**config.mk**
```make
export PLATFORM = asap7
export DESIGN_NAME = pixel_lane_packer
export DESIGN_NICKNAME = d
export VERILOG_FILES = /design/src/rtl/pixel_lane_packer.sv
export SDC_FILE = /design/constraint.sdc
export NUM_CORES = 1
export LEC_CHECK = 0
export ABC_CLOCK_PERIOD_IN_PS = 1400
export BUFFER_PORTS_ARGS = -buffer_cell BUFx4_ASAP7_75t_R
export CAP_MARGIN = 20
export CORE_MARGIN = 1
export CORE_UTILIZATION = 63
export CORNER = WC
export DETAILED_ROUTE_END_ITERATION = 7
export PLACE_DENSITY_LB_ADDON = 0.1
export SLEW_MARGIN = 40
export SYNTH_ARGS = -nofsm -noshare
export SYNTH_HDL_FRONTEND = slang
export SYNTH_SLANG_ARGS = --single-unit
```
**constraint.sdc**
```tcl
# times in ps, capacitances in fF
create_clock -name clk -period 1400 [get_ports clk]
set_input_delay 280 -clock clk [delete_from_list [all_inputs] [get_ports clk]]
set_output_delay 280 -clock clk [all_outputs]
set_load 1 [all_outputs]
```
**src/rtl/pixel_lane_packer.sv**
```systemverilog
// pixel_lane_packer
// Packs a serial valid/ready stream of W-bit pixels into 4-lane parallel words
// for the sub-pixel delay/interpolator datapath. Each word carries a one-cycle
// valid strobe, a 10-bit word index within the line and a last-of-line flag.
// A partial group at end-of-line is completed by replicating the edge pixel.
// After each line's final word, input is held off for GAP_CYC cycles so the
// downstream pipeline can drain.
//
// Ports:
//   clk                      clock
//   reset                    asynchronous active-low reset
//   pix_in / pix_in_v        serial pixel and its valid
//   pix_sol / pix_eol        start/end-of-line, qualified by acceptance
//   pix_in_ready             registered; high in IDLE and PACK
//   sample_out0..3           lane words, lane 0 = earliest pixel (held)
//   sample_out_v             one-cycle strobe per emitted word
//   clk_cnt                  word index within the line (wraps 1023 -> 0)
//   line_last                high with the final word of a line
//   sol_err                  one-cycle pulse on a start-of-line protocol error
//
// Build option: define PACK_ZERO_PAD_EN to fill the lanes above the eol
// pixel with zero instead of replicating the edge pixel.

module pixel_lane_packer #(
    parameter int L       = 4,
    parameter int W       = 14,
    parameter int GAP_CYC = 3
) (
    input  logic         clk,
    input  logic         reset,
    input  logic [W-1:0] pix_in,
    input  logic         pix_in_v,
    input  logic         pix_sol,
    input  logic         pix_eol,
    output logic         pix_in_ready,
    output logic [W-1:0] sample_out0,
    output logic [W-1:0] sample_out1,
    output logic [W-1:0] sample_out2,
    output logic [W-1:0] sample_out3,
    output logic         sample_out_v,
    output logic [9:0]   clk_cnt,
    output logic         line_last,
    output logic         sol_err
);

    typedef enum logic [1:0] {
        ST_IDLE = 2'd0,
        ST_PACK = 2'd1,
        ST_GAP  = 2'd2
    } state_t;

    localparam logic [3:0] GAP_LAST = 4'(GAP_CYC - 1);

    state_t         state_q;
    logic [1:0]     lane_q;
    logic [9:0]     word_cnt_q;
    logic [3:0]     gap_cnt_q;
    logic [W-1:0]   buf_q [L];

    logic           accept_s;
    logic           start_s;
    logic           take_s;
    logic           emit_s;
    logic           err_s;
    logic [1:0]     eff_lane_s;
    logic [9:0]     wc_base_s;
    logic [W-1:0]   fill_s;
    logic [W-1:0]   word_s [L];

    // Acceptance decode and assembly of the word that would be emitted now.
    always_comb begin
        accept_s = pix_in_v & pix_in_ready;
        start_s  = accept_s & pix_sol;
        // Pixels accepted in IDLE without sol are dropped, not packed.
        take_s   = accept_s & (pix_sol | (state_q == ST_PACK));
        // sol outside IDLE abandons the partial group; sol missing in IDLE is dropped.
        if (pix_sol) begin
            err_s = accept_s & (state_q == ST_PACK);
        end else begin
            err_s = accept_s & (state_q == ST_IDLE);
        end
        if (start_s) begin
            eff_lane_s = 2'd0;
            wc_base_s  = 10'd0;
        end else begin
            eff_lane_s = lane_q;
            wc_base_s  = word_cnt_q;
        end
        emit_s = take_s & ((eff_lane_s == 2'd3) | pix_eol);
`ifdef PACK_ZERO_PAD_EN
        fill_s = '0;
`else
        fill_s = pix_in;
`endif
        for (int i = 0; i < L; i++) begin
            if (2'(i) == eff_lane_s) begin
                word_s[i] = pix_in;
            end else if (2'(i) > eff_lane_s) begin
                word_s[i] = fill_s;
            end else begin
                word_s[i] = buf_q[i];
            end
        end
    end

    // Packer state machine with registered handshake and lane outputs.
    always_ff @(posedge clk or negedge reset) begin
        if (!reset) begin
            state_q      <= ST_IDLE;
            lane_q       <= 2'd0;
            word_cnt_q   <= 10'd0;
            gap_cnt_q    <= 4'd0;
            for (int i = 0; i < L; i++) begin
                buf_q[i] <= '0;
            end
            pix_in_ready <= 1'b0;
            sample_out0  <= '0;
            sample_out1  <= '0;
            sample_out2  <= '0;
            sample_out3  <= '0;
            sample_out_v <= 1'b0;
            clk_cnt      <= 10'd0;
            line_last    <= 1'b0;
            sol_err      <= 1'b0;
        end else begin
            sample_out_v <= 1'b0;
            line_last    <= 1'b0;
            sol_err      <= err_s;
            case (state_q)
                ST_IDLE, ST_PACK: begin
                    pix_in_ready <= 1'b1;
                    if (take_s) begin
                        buf_q[eff_lane_s] <= pix_in;
                        if (emit_s) begin
                            sample_out0  <= word_s[0];
                            sample_out1  <= word_s[1];
                            sample_out2  <= word_s[2];
                            sample_out3  <= word_s[3];
                            sample_out_v <= 1'b1;
                            clk_cnt      <= wc_base_s;
                            line_last    <= pix_eol;
                            word_cnt_q   <= wc_base_s + 10'd1;
                        end else begin
                            word_cnt_q   <= wc_base_s;
                        end
                        if (pix_eol) begin
                            state_q      <= ST_GAP;
                            pix_in_ready <= 1'b0;
                            gap_cnt_q    <= 4'd0;
                            lane_q       <= 2'd0;
                        end else begin
                            state_q      <= ST_PACK;
                            lane_q       <= eff_lane_s + 2'd1;
                        end
                    end
                end
                ST_GAP: begin
                    if (gap_cnt_q == GAP_LAST) begin
                        state_q      <= ST_IDLE;
                        pix_in_ready <= 1'b1;
                        gap_cnt_q    <= 4'd0;
                    end else begin
                        gap_cnt_q    <= gap_cnt_q + 4'd1;
                    end
                end
                default: begin
                    state_q      <= ST_IDLE;
                    pix_in_ready <= 1'b1;
                    lane_q       <= 2'd0;
                    gap_cnt_q    <= 4'd0;
                end
            endcase
        end
    end

endmodule
```
-- After elaboration in Yosys (flattened, before gate mapping)
Cells that the tools add are included.
- register bits after elaboration: 144
- output and inout port bits: 70
- logic and storage cells: 89
- $add $sub $neg: 3
- magnitude comparators: 5
- equal/unequal tests: 10
- mux-type cells: 35
- bitwise operators: 10
- reduce and logical (&&, ||, !) cells: 9
- operators with widths (cell ; number):
    $mux 14 ; 8
    $bwmux 56 ; 1
    $demux 14 s2 ; 1
    $mux 10 ; 2
    $mux 2 ; 6
    $mux 4 ; 3
    $add 10x1->10 const B ; 1
    $mux 1 ; 10
    $pmux 2 s2 ; 2
    $pmux 4 s2 ; 1
    $reduce_and 2->1 ; 4
    $and 1x1->1 ; 6
    $ne 2x2->1 const B ; 3
    $add 4x1->4 const B ; 1
    $eq 2x2->1 const A ; 2
    $eq 2x2->1 const B ; 2
    $eq 4x2->1 const B ; 1
    $gt 2x2->1 const A ; 2
    $logic_not 2->1 ; 2
    $ge 3x3->1 const B ; 1
    $lt 3x1->1 const B ; 1
    $not 2->3 ; 1
    $reduce_and 3->1 ; 1
    $add 2x1->2 const B ; 1
    8 further kinds ; 9

-- Longest topological paths before layout
Gate-level depths: netlist of run 1.
- depth after elaboration: 9
- gate-level depth with buffers: 10
- mapped depth without buffers: 6

-- Least setup slack after synthesis of run 1
OpenSTA, ideal clock, no wires.
- path type: input to register
- start point: input port pix_in_v
- end point: register word_cnt_q[3]
- library setup time: 34.2 ps
- data arrival time: 611.2 ps
- data required time: 1365.8 ps
- setup slack: 754.6 ps
- stages on the path: 9
- buffers on the path: 3
- cells stage by stage: BUFx6f INVx2 OR3x2 AO221x1 BUFx6f INVx3 BUFx12f AND5x2 AO21x2
- word-level cells in the longest chain between the ends: 7
- elaborated cells between the ends (all ways): 11
- RTL lines (what ; line ; source):
    from (decl) ; 32 ; input logic pix_in_v,
    $and 1x1->1 * ; 72 ; accept_s = pix_in_v & pix_in_ready;
    branches (longest 6 deep; another with $add 10x1->10) ; -- ;
    to (signal assigned) ; 142 ; word_cnt_q <= wc_base_s + 10'd1;
    to (signal assigned) ; 144 ; word_cnt_q <= wc_base_s;
    to (decl) ; 56 ; logic [9:0] word_cnt_q;
Mark *: on every way between the ends.
A chain may end at the register's enable or synchronous reset.

-- Worst setup path after layout of run 1
- start point: input port pix_in_v
- end point: register buf_q[34] (netlist name)
- word-level cells in the longest chain between the ends: 9
- elaborated cells between the ends (all ways): 12
- RTL lines (what ; line ; source):
    $and 1x1->1 * ; 72 ;
    $and 1x1->1 ; 73 ; start_s = accept_s & pix_sol;
    $mux 2 ; 82 ; if (start_s) begin
    $not 2->3 (implied by the code) ; 133 ; buf_q[eff_lane_s] <= pix_in;
    $ge 3x3->1 (implied by the code) / $lt 3x1->1 (equally long branches) ; 133 ;
    $logic_and 1x1->1 (implied by the code) ; 133 ;
    $mux 14 (implied by the code) ; 133 ;
    $demux 14 s2 ; 133 ;
    $bwmux 56 ; 133 ;
    to (signal, indexed assignment) ; 133 ;
    to (decl) ; 58 ; logic [W-1:0] buf_q [L];
Every way passes the cells marked *; elsewhere a longest branch is shown, timed or not.

==> impl_metrics.ini, run 1 <==
[clock_network]
clk_path_buf_depth = 2
clock_latency_ps = 122
cts_made_buffers = 17
postCtsSetupBuffers = 0
clkSlewWorstSetupHoldPaths_ps = 21
cts_hold_buf = 0
clockRootBuffer = BUFx4
cts_tree = done
clock_sinks = 130
postCtsResizedCells = 0
cts_max_level = 4

[route]
wl_m3_um = 1010
wl_m4_um = 210
dr.first_iter.drc_count = 151
viasPerCell = 7.036
vias = 6515
postRouteAntennaNets = 0
wire_per_inst_um = 2.013
wl_m2_um = 570
drt_wl_total_um = 1864
drcViolationCount = 0
top_layer_used = M5
drtPass1Iterations = 4

[logic_synthesis]
async_flop_share = 1.000
ys_seq_area_frac = 0.5252
avgSynthCellArea_sq_um = 0.1499
synth_top_area_share = 0.5252
ys.warnings.count = 1
synth_cell_types = 36
yosysTopAreaCell = DFFASRHQNx1
ys_ff_latch = 130
synth_area_leaders = DFFASRHQNx1 53%, NAND2x1 6.8%, OA211x2 5.8%
netlist_area_sq_um = 93.84
ys.flop_type = DFFASRHQNx1
syn-instance-count = 626

[timing]
worst_pin_slew_ps = 152.5
drv_slew = 0
setup_ws_ps = 762.2
max_freq_mhz = 1568
timing.setup.tns_ps = 0
finClkSkew_ps = 7.048
relSlewSlack = 0.5235
period_share = 0.4556
hold_ws_ps = 82.98
finalCriticalPeriod_ps = 637.8
rsz0062_at_grt = false
setup_viol = 0
hold_viol = 0

[setup_path]
critPathTopFamily = simple AND/OR/NAND/NOR gates
critPathBufInv = 3
critical_path_arrival_ps = 719
rrSetupSlack_ps = 793
path_class = input port to flop
cp.depth = 7
critPathCapture = buf_q[34]
crit_slowest_cell = OR5x1
slowest_delay_ps = 126
worstSetupEndpointType = flop
crit_path_start_kind = input port
cp_cell_sequence = BUFx4, INVx2, OR3x2, OR5x1, BUFx2, NAND2x1, OA21x2
r2r-start = pix_in_ready
crit_required_ps = 1481
ff2ff_path_depth = 5
cp_max_fo = 20
startpoint = pix_in_v
timing.rr.end = buf_q[40]

[floorplanning]
io_pins = 89
start_util = 0.6501
die_w_um = 14.20
coreArea_sq_um = 144.3
dieHeight_um = 14.20
dieArea_sq_um = 201.8
row_count = 44

[global_routing]
gr-usage-all-layers = 0.1154
grt_pass1_wl_um = 2935
overflow = 0
grt_pass1_vias = 6015
grt_max_degree = 75

[placed_design]
hpwlAfterDp_um = 1237
finalWeightedCongestion = 0.5762
io_buffers = 88
place_inst = 879
dpl_cell_area_sq_um = 106.9
place_ws_ps = 635.2

[finish]
utilization = 0.8016
final_cell_mix = 130 x DFFASRHQNx1, 130 x TIEHIx1, 88 x BUFx4, 81 x INVx1, 73 x NAND2x1
final_area_sq_um = 115.7
drive_above_1_share = 0.3162
antenna_cells = 0
fillers = 666
final_nets = 845
area_delta_synth_final_pct = 23.31
layout.cells.non_filler = 926

[min_path]
holdCritPathClass = flop to flop
holdPathStages = 1

[power]
ir_drop_mv = 1.108
power.total_mw = 0.4007
p_leak_nw = 1213
power.density_nw_per_um2 = 3463

[flow_run]
maxCapViolations = 0

[outcome]
status = finished clean
==> final cells by class <==
cell class,instances,area (sq um),area share
inverter,85,3.805,0.03289
timing repair buffer,110,13.25,0.1145
clock buffer,30,5.176,0.04473
clock inverter,1,0.08748,0.0007560
tap,88,2.566,0.02218
sequential,130,49.28,0.4259
tie,130,5.686,0.04914
multi-input combinational,352,35.85,0.3099
==> kinds of logic (layout without fill, tap and decap cells) <==
| kind of cell | Yosys count | in the layout | share of synthesized area |
|---|---|---|---|
| AOI/OAI and AO/OA | 183 | 183 | 0.2146 |
| and+or+nand+nor | 166 | 166 | 0.1621 |
| buffers and inverters | 143 | 226 | 0.09260 |
| DFF | 130 | 130 | 0.5252 |
| xor gates and xnor gates | 3 | 3 | 0.005127 |
| other | 1 | 130 | 0.0004661 |
==> cell usage after synthesis, types with 2 or more instances <==
master / n
AND2x2: 20
AND3x1: 10
AND4x1: 4
AO21x1: 35
AO21x2: 7
AO31x2: 2
AO32x1: 3
AOI21x1: 46
BUFx2: 42
BUFx3: 9
BUFx4f: 3
BUFx6f: 3
DFFASRHQNx1: 130
INVx1: 81
INVx2: 3
NAND2x1: 73
NOR2x1: 22
NOR3x1: 3
OA211x2: 47
OA21x2: 32
OAI21x1: 7
OR2x2: 5
OR3x1: 17
OR4x1: 7
OR5x1: 2
XNOR2x2: 3
==> how the worst min path moves through the flow <==
stage | from | end | slack, ps
final | clk_cnt[8] | clk_cnt[8] | 83
after global routing | clk_cnt[3] | clk_cnt[3] | 85
after CTS | clk_cnt[8] | clk_cnt[8] | 83
after detailed placement | clk_cnt[8] | clk_cnt[8] | 83
after global placement | clk_cnt[3] | clk_cnt[3] | 82
after floorplan | clk_cnt[3] | clk_cnt[3] | 79
==> report_power, final <==
group	switching (mW)	total, mW	internal [mW]
sequential	0.0263	0.162	0.135
clock	0.0317	0.0900	0.0582
combinational	0.0660	0.149	0.0821
==> routing by layer <==
metal,GRT usage,vias up
M5,0.03953,0
M7,0,-
M1,-,2322
M6,0,0
M4,0.03228,86
M2,0.2406,3618
M3,0.2508,489
==> state kept, by name, indices dropped and copies added (netlist names) <==
register / cells
sample_out_v: 1
line_last: 1
pix_in_ready: 1
sample_out2: 14
word_cnt_q: 10
buf_q: 42
sol_err: 1
sample_out3: 14
gap_cnt_q: 4
state_q: 2
lane_q: 2
sample_out0: 14
sample_out1: 14
clk_cnt: 10
==> worst reg2reg max path: cells and delay by family, from the launching register on <==
| family | cells | stage delay, ps |
|---|---|---|
| and+or+nand+nor | 2 | 224 |
| buffers and inverters | 2 | 164 |
| DFF | 1 | 126 |
| AOI/OAI and AO/OA | 1 | 60 |
No activity file was read; power rests on OpenSTA's default activity.
==> run 2, diff against run 1 <==
- ABC_CLOCK_PERIOD_IN_PS: 1400 -> 640
- CORE_UTILIZATION: 63 -> 59
- clock period: 1400 -> 640 ps (I/O delays scaled with it)
==> impl_metrics.ini, run 2 (synthesis results as in run 1) <==
[timing]
period_share = 0.8397
timing.setup.tns_ps = 0
worst_pin_slew_ps = 155.8
finalCriticalPeriod_ps = 537.4
relSlewSlack = 0.5130
rsz0062_at_grt = false
hold_viol = 0
drv_slew = 0
max_freq_mhz = 1861
finClkSkew_ps = 7.558
setup_viol = 0

[finish]
antenna_cells = 0
area_delta_synth_final_pct = 22.45
layout.cells.non_filler = 933
top_register = buf_q
final_nets = 847
drive_above_1_share = 0.3187
fillers = 783
largest_reg_flops = 42
final_cell_mix = 130 x DFFASRHQNx1, 130 x TIEHIx1, 88 x BUFx4, 81 x INVx1, 73 x NAND2x1

[setup_path]
slowest_delay_ps = 126
critical_path_arrival_ps = 625
path_class = flop to flop
crit_path_start_kind = flop
worstSetupEndpointType = flop
cp_cell_sequence = INVx2, AND3x1, OR5x1, BUFx3, OA21x2
crit_required_ps = 728
cp_max_fo = 28
crit_slowest_cell = DFFASRHQNx1

[route]
vias = 6479
dr.first_iter.drc_count = 199
postRouteAntennaNets = 0
wire_per_inst_um = 2.005
drt_wl_total_um = 1871
viasPerCell = 6.944
drcViolationCount = 0
drtPass1Iterations = 4

[placed_design]
finalWeightedCongestion = 0.5534
io_buffers = 88
place_inst = 888
hpwlAfterDp_um = 1263

[floorplanning]
row_count = 46
dieArea_sq_um = 213.5
dieHeight_um = 14.61
die_w_um = 14.61
start_util = 0.6005
coreArea_sq_um = 156.3
io_pins = 89

[global_routing]
grt_max_degree = 75
overflow = 0
gr-usage-all-layers = 0.1102
grt_pass1_vias = 6019
grt_pass1_wl_um = 3007

[clock_network]
cts_tree = done
clockRootBuffer = BUFx4
clock_sinks = 130
cts_max_level = 4
clk_path_buf_depth = 2
cts_made_buffers = 17
clock_latency_ps = 122
clkSlewWorstSetupHoldPaths_ps = 21

[power]
power.density_nw_per_um2 = 7530
p_leak_nw = 1179
ir_drop_mv = 2.611
combPwrFrac = 0.375
seqPwrFrac = 0.406
p_int_mw = 0.5949
switching_share = 0.3110
clkPwrFrac = 0.220
p_sw_mw = 0.2691

[flow_run]
maxCapViolations = 0

[outcome]
status = finished clean

[min_path]
holdCritPathClass = input port to asynchronous set/reset pin
==> run 2: layout make-up <==
type	instances	area (sq um)	share of cell area
Tie cell	130	5.686	0.04949
Sequential cell	130	49.28	0.4289
Clock inverter	2	0.1604	0.001396
Multi-Input combinational cell	352	35.85	0.3120
Clock buffer	30	4.913	0.04276
Inverter	85	3.791	0.03299
Tap cell	92	2.683	0.02335
Timing Repair Buffer	112	12.54	0.1091
==> run 2: worst max-delay path, delay by kind of cell, from the launching register on <==
kind / cells / cell delay (ps)
AOI/OAI and AO/OA: 1 / 58
buffers and inverters: 2 / 126
DFF: 1 / 126
and+or+nand+nor: 2 / 176
==> run 2: worst paths after layout <==
path | from | endpoint | slack, ps | cells past startpoint
setup / recovery | pix_in_ready | buf_q[36] | 103 | 5
hold / removal | reset | buf_q[25] | 26 | 2
setup reg to reg | pix_in_ready | buf_q[36] | 103 | 5
hold reg to reg | clk_cnt[4] | clk_cnt[4] | 83 | 1
max in group asynchronous | reset | sample_out2[9] | 390 | 5
min in group clk | pix_eol | state_q[1] | 55 | 2
==> run 2: metal layers <==
| metal | track usage | part of all wire | wire length, um | vias up |
|---|---|---|---|---|
| M3 | 0.2326 | 0.53 | 987 | 472 |
| M1 | - | - | - | 2327 |
| M5 | 0.03390 | 0.032 | 59 | 0 |
| M2 | 0.2438 | 0.34 | 635 | 3610 |
| M4 | 0.02804 | 0.10 | 188 | 70 |
| M6 | 0 | 0 | 0 | 0 |
| M7 | 0 | 0 | 0 | - |
==> run 2: power by group through the flow <==
stage	Combinational (mW)	Sequential [mW]	Clock [mW]
after floorplan	0.221	0.345	0
after global placement	0.306	0.353	0
after detailed placement	0.310	0.355	0
after CTS	0.312	0.351	0.191
after global routing	0.341	0.357	0.198
final	0.324	0.351	0.190
==> run 2: what timing repair did <==
item                      4_1_cts  5_1_grt
setup buffers                   0        0
resized for setup               0        0
hold buffers                    0        1
hold endpoints to repair        0       18
==> run 2: per-stage QoR <==
step           utilization  hold slack (ps)  total power, mW  instance area, sq um  setup WS, ps
2_1_floorplan            -            79.07           0.5669                 99.48         146.6
3_3_place_gp        0.6869            82.49           0.6583                 107.3         69.41
3_5_place_dp        0.6871            83.46           0.6647                 107.4         61.72
4_1_cts             0.7195            27.32           0.8543                 112.4         105.3
5_1_grt             0.7353            18.12           0.8961                 114.9         87.28
6_report            0.7353            25.58           0.8652                 114.9         102.6
==> run 3, diff against run 2 <==
- ABC_AREA: unset -> 1
- ABC_CLOCK_PERIOD_IN_PS: 640 -> 536
- clock period: 640 -> 536 ps (I/O delays scaled with it)
==> impl_metrics.ini, run 3 <==
[route]
drcViolationCount = 0
dr.first_iter.drc_count = 121
wire_per_inst_um = 1.755
viasPerCell = 6.419
drt_wl_total_um = 1783
vias = 6522
drtPass1Iterations = 3
postRouteAntennaNets = 0

[floorplanning]
io_pins = 89
dieHeight_um = 14.80
start_util = 0.5979
dieArea_sq_um = 219.1
coreArea_sq_um = 161.7
row_count = 47
die_w_um = 14.80

[logic_synthesis]
syn-instance-count = 689
synth_cell_types = 31
async_flop_share = 1.000
synth_area_leaders = DFFASRHQNx1 51%, NOR2x1 13%, AO21x1 9.4%
ys.warnings.count = 1
avgSynthCellArea_sq_um = 0.1403
synth.most_common_cell = NOR2x1
synth_top_area_share = 0.5097
yosysTopAreaCell = DFFASRHQNx1
netlist_area_sq_um = 96.70
synthTopCellsByCount = 142 x NOR2x1, 130 x DFFASRHQNx1, 120 x INVx1
ys_ff_latch = 130
ys.flop_type = DFFASRHQNx1
ys_seq_area_frac = 0.5097

[setup_path]
critical_path_arrival_ps = 591
crit_slowest_cell = DFFASRHQNx1
crit_required_ps = 622
cp_cell_sequence = INVx4, NAND2x2, NOR2x2, OAI21x1, NOR2x2, BUFx6f, BUFx6f, NOR2x1, AOI21x1
worstSetupEndpointType = flop
crit_path_start_kind = flop
critPathBufInv = 3
critPathTopFamily = buffers and inverters
path_class = flop to flop
slowest_delay_ps = 121
cp_max_fo = 43

[clock_network]
clk_path_buf_depth = 2
clock_latency_ps = 123
cts_tree = done
postCtsSetupBuffers = 0
clock_sinks = 130
clockRootBuffer = BUFx4
cts_made_buffers = 17
clkSlewWorstSetupHoldPaths_ps = 21
cts_max_level = 4

[global_routing]
gr-usage-all-layers = 0.1043
grt_pass1_vias = 6175
grt_pass1_wl_um = 2914
overflow = 0
grt_max_degree = 44

[timing]
finClkSkew_ps = 8.811
relSlewSlack = 0.5638
hold_viol = 0
drv_slew = 0
timing.setup.tns_ps = 0
finalCriticalPeriod_ps = 505.1
worst_pin_slew_ps = 139.6
max_freq_mhz = 1980
setup_ws_ps = 30.94
setup_viol = 0
period_share = 0.9423
rsz0062_at_grt = false

[outcome]
status = finished clean

[finish]
layout_commonest_cell = NOR2x1
area_delta_synth_final_pct = 23.10
largest_reg_flops = 42
final_nets = 931
final_cell_mix = 142 x NOR2x1, 130 x DFFASRHQNx1, 130 x TIEHIx1, 120 x INVx1, 103 x AO21x1
drive_above_1_share = 0.2082
antenna_cells = 0
top_register = buf_q

[flow_run]
maxCapViolations = 0

[power]
power.total_mw = 1.048
p_leak_nw = 1185
ir_drop_mv = 3.037
power.density_nw_per_um2 = 8805

[min_path]
holdCritPathClass = input port to asynchronous set/reset pin

[placed_design]
hpwlAfterDp_um = 1300
finalWeightedCongestion = 0.5712
io_buffers = 88
place_ws_ps = 28.62
-- run 3: changes by cell type in the layout (fill, tap and decap cells not counted), moves of 9 or more --
cell     before  now
AOI21x1      46   17
OAI21x1       7   25
INVx1        81  120
OA21x2       32    2
AO21x1       35  103
AND2x2       20    9
OA211x2      47    0
XOR2x2        0    9
NOR2x1       22  142
NAND2x1      73   35
AO21x2        7   24
OR3x1        17    3
-- run 3: layout make-up --
cell class                 count  area, sq um
clock inverter                 1      0.07290
sequential                   130        49.28
fill                         853        42.69
inverter                     124        5.526
timing repair buffer         108        11.72
tie                          130        5.686
multi-input combinational    401        38.74
clock buffer                  28        5.263
tap                           94        2.741
-- run 3: worst paths after layout --
| path | startpoint | end | slack, ps | depth (start not counted) |
|---|---|---|---|---|
| setup / recovery | pix_in_ready | sample_out2[10] | 31 | 9 |
| hold / removal | reset | sample_out2[8] | 28 | 3 |
| setup reg to reg | pix_in_ready | sample_out2[10] | 31 | 9 |
| hold reg to reg | buf_q[33] | buf_q[33] | 82 | 1 |
| max in group asynchronous | reset | sample_out2[12] | 366 | 5 |
| min in group clk | pix_in[11] | buf_q[39] | 37 | 3 |
-- run 3: logic make-up (layout without fill, tap and decap cells) --
logic type                after synthesis  after routing  share of synthesized area
xor gates and xnor gates               11             11                    0.01824
buffers and inverters                 157            261                    0.08941
and+or+nand+nor                       216            216                     0.2069
DFF                                   130            130                     0.5097
AOI/OAI and AO/OA                     174            174                     0.1754
other                                   1            130                  0.0004524
-- run 3: what timing repair did --
action                                 4_1_cts  5_1_grt
endpoints found under the hold margin        8        6
gates resized for setup                      0        0
hold buffers                                 1        1
-- run 3: power by group --
part           switching [mW]  total (mW)  leakage [nW]  internal, mW
logic                   0.196       0.409           784         0.212
registers              0.0552       0.400           293         0.344
clock network          0.0825       0.240           108         0.157
-- run 3: per-stage QoR --
step / area (sq um) / instances / utilization / hold WS (ps)
after floorplan: 102.3 / 818 / - / 78.95
after global routing: 119.0 / 1016 / 0.7360 / 22.85
after global placement: 112.9 / 983 / 0.6982 / 81.72
final: 119.0 / 1016 / 0.7360 / 28.09
after CTS: 119.0 / 1015 / 0.7356 / 2.619
after detailed placement: 113.5 / 985 / 0.7021 / 82.65
-- run 3: worst reg2reg max path, stage delays in order (launching register included) --
cell         delay [ps]
DFFASRHQNx1         121
INVx4                33
NAND2x2              26
NOR2x2               23
OAI21x1              47
NOR2x2               32
BUFx6f               47
BUFx6f               74
NOR2x1               44
AOI21x1              24
-- run 3: metal layers --
metal	routed length (um)	share of wire	global-route usage	up-vias
M7	0	0	0	-
M6	0	0	0	0
M5	53	0.030	0.03017	0
M4	188	0.11	0.03544	64
M3	899	0.50	0.2127	394
M2	642	0.36	0.2338	3628
M1	-	-	-	2436
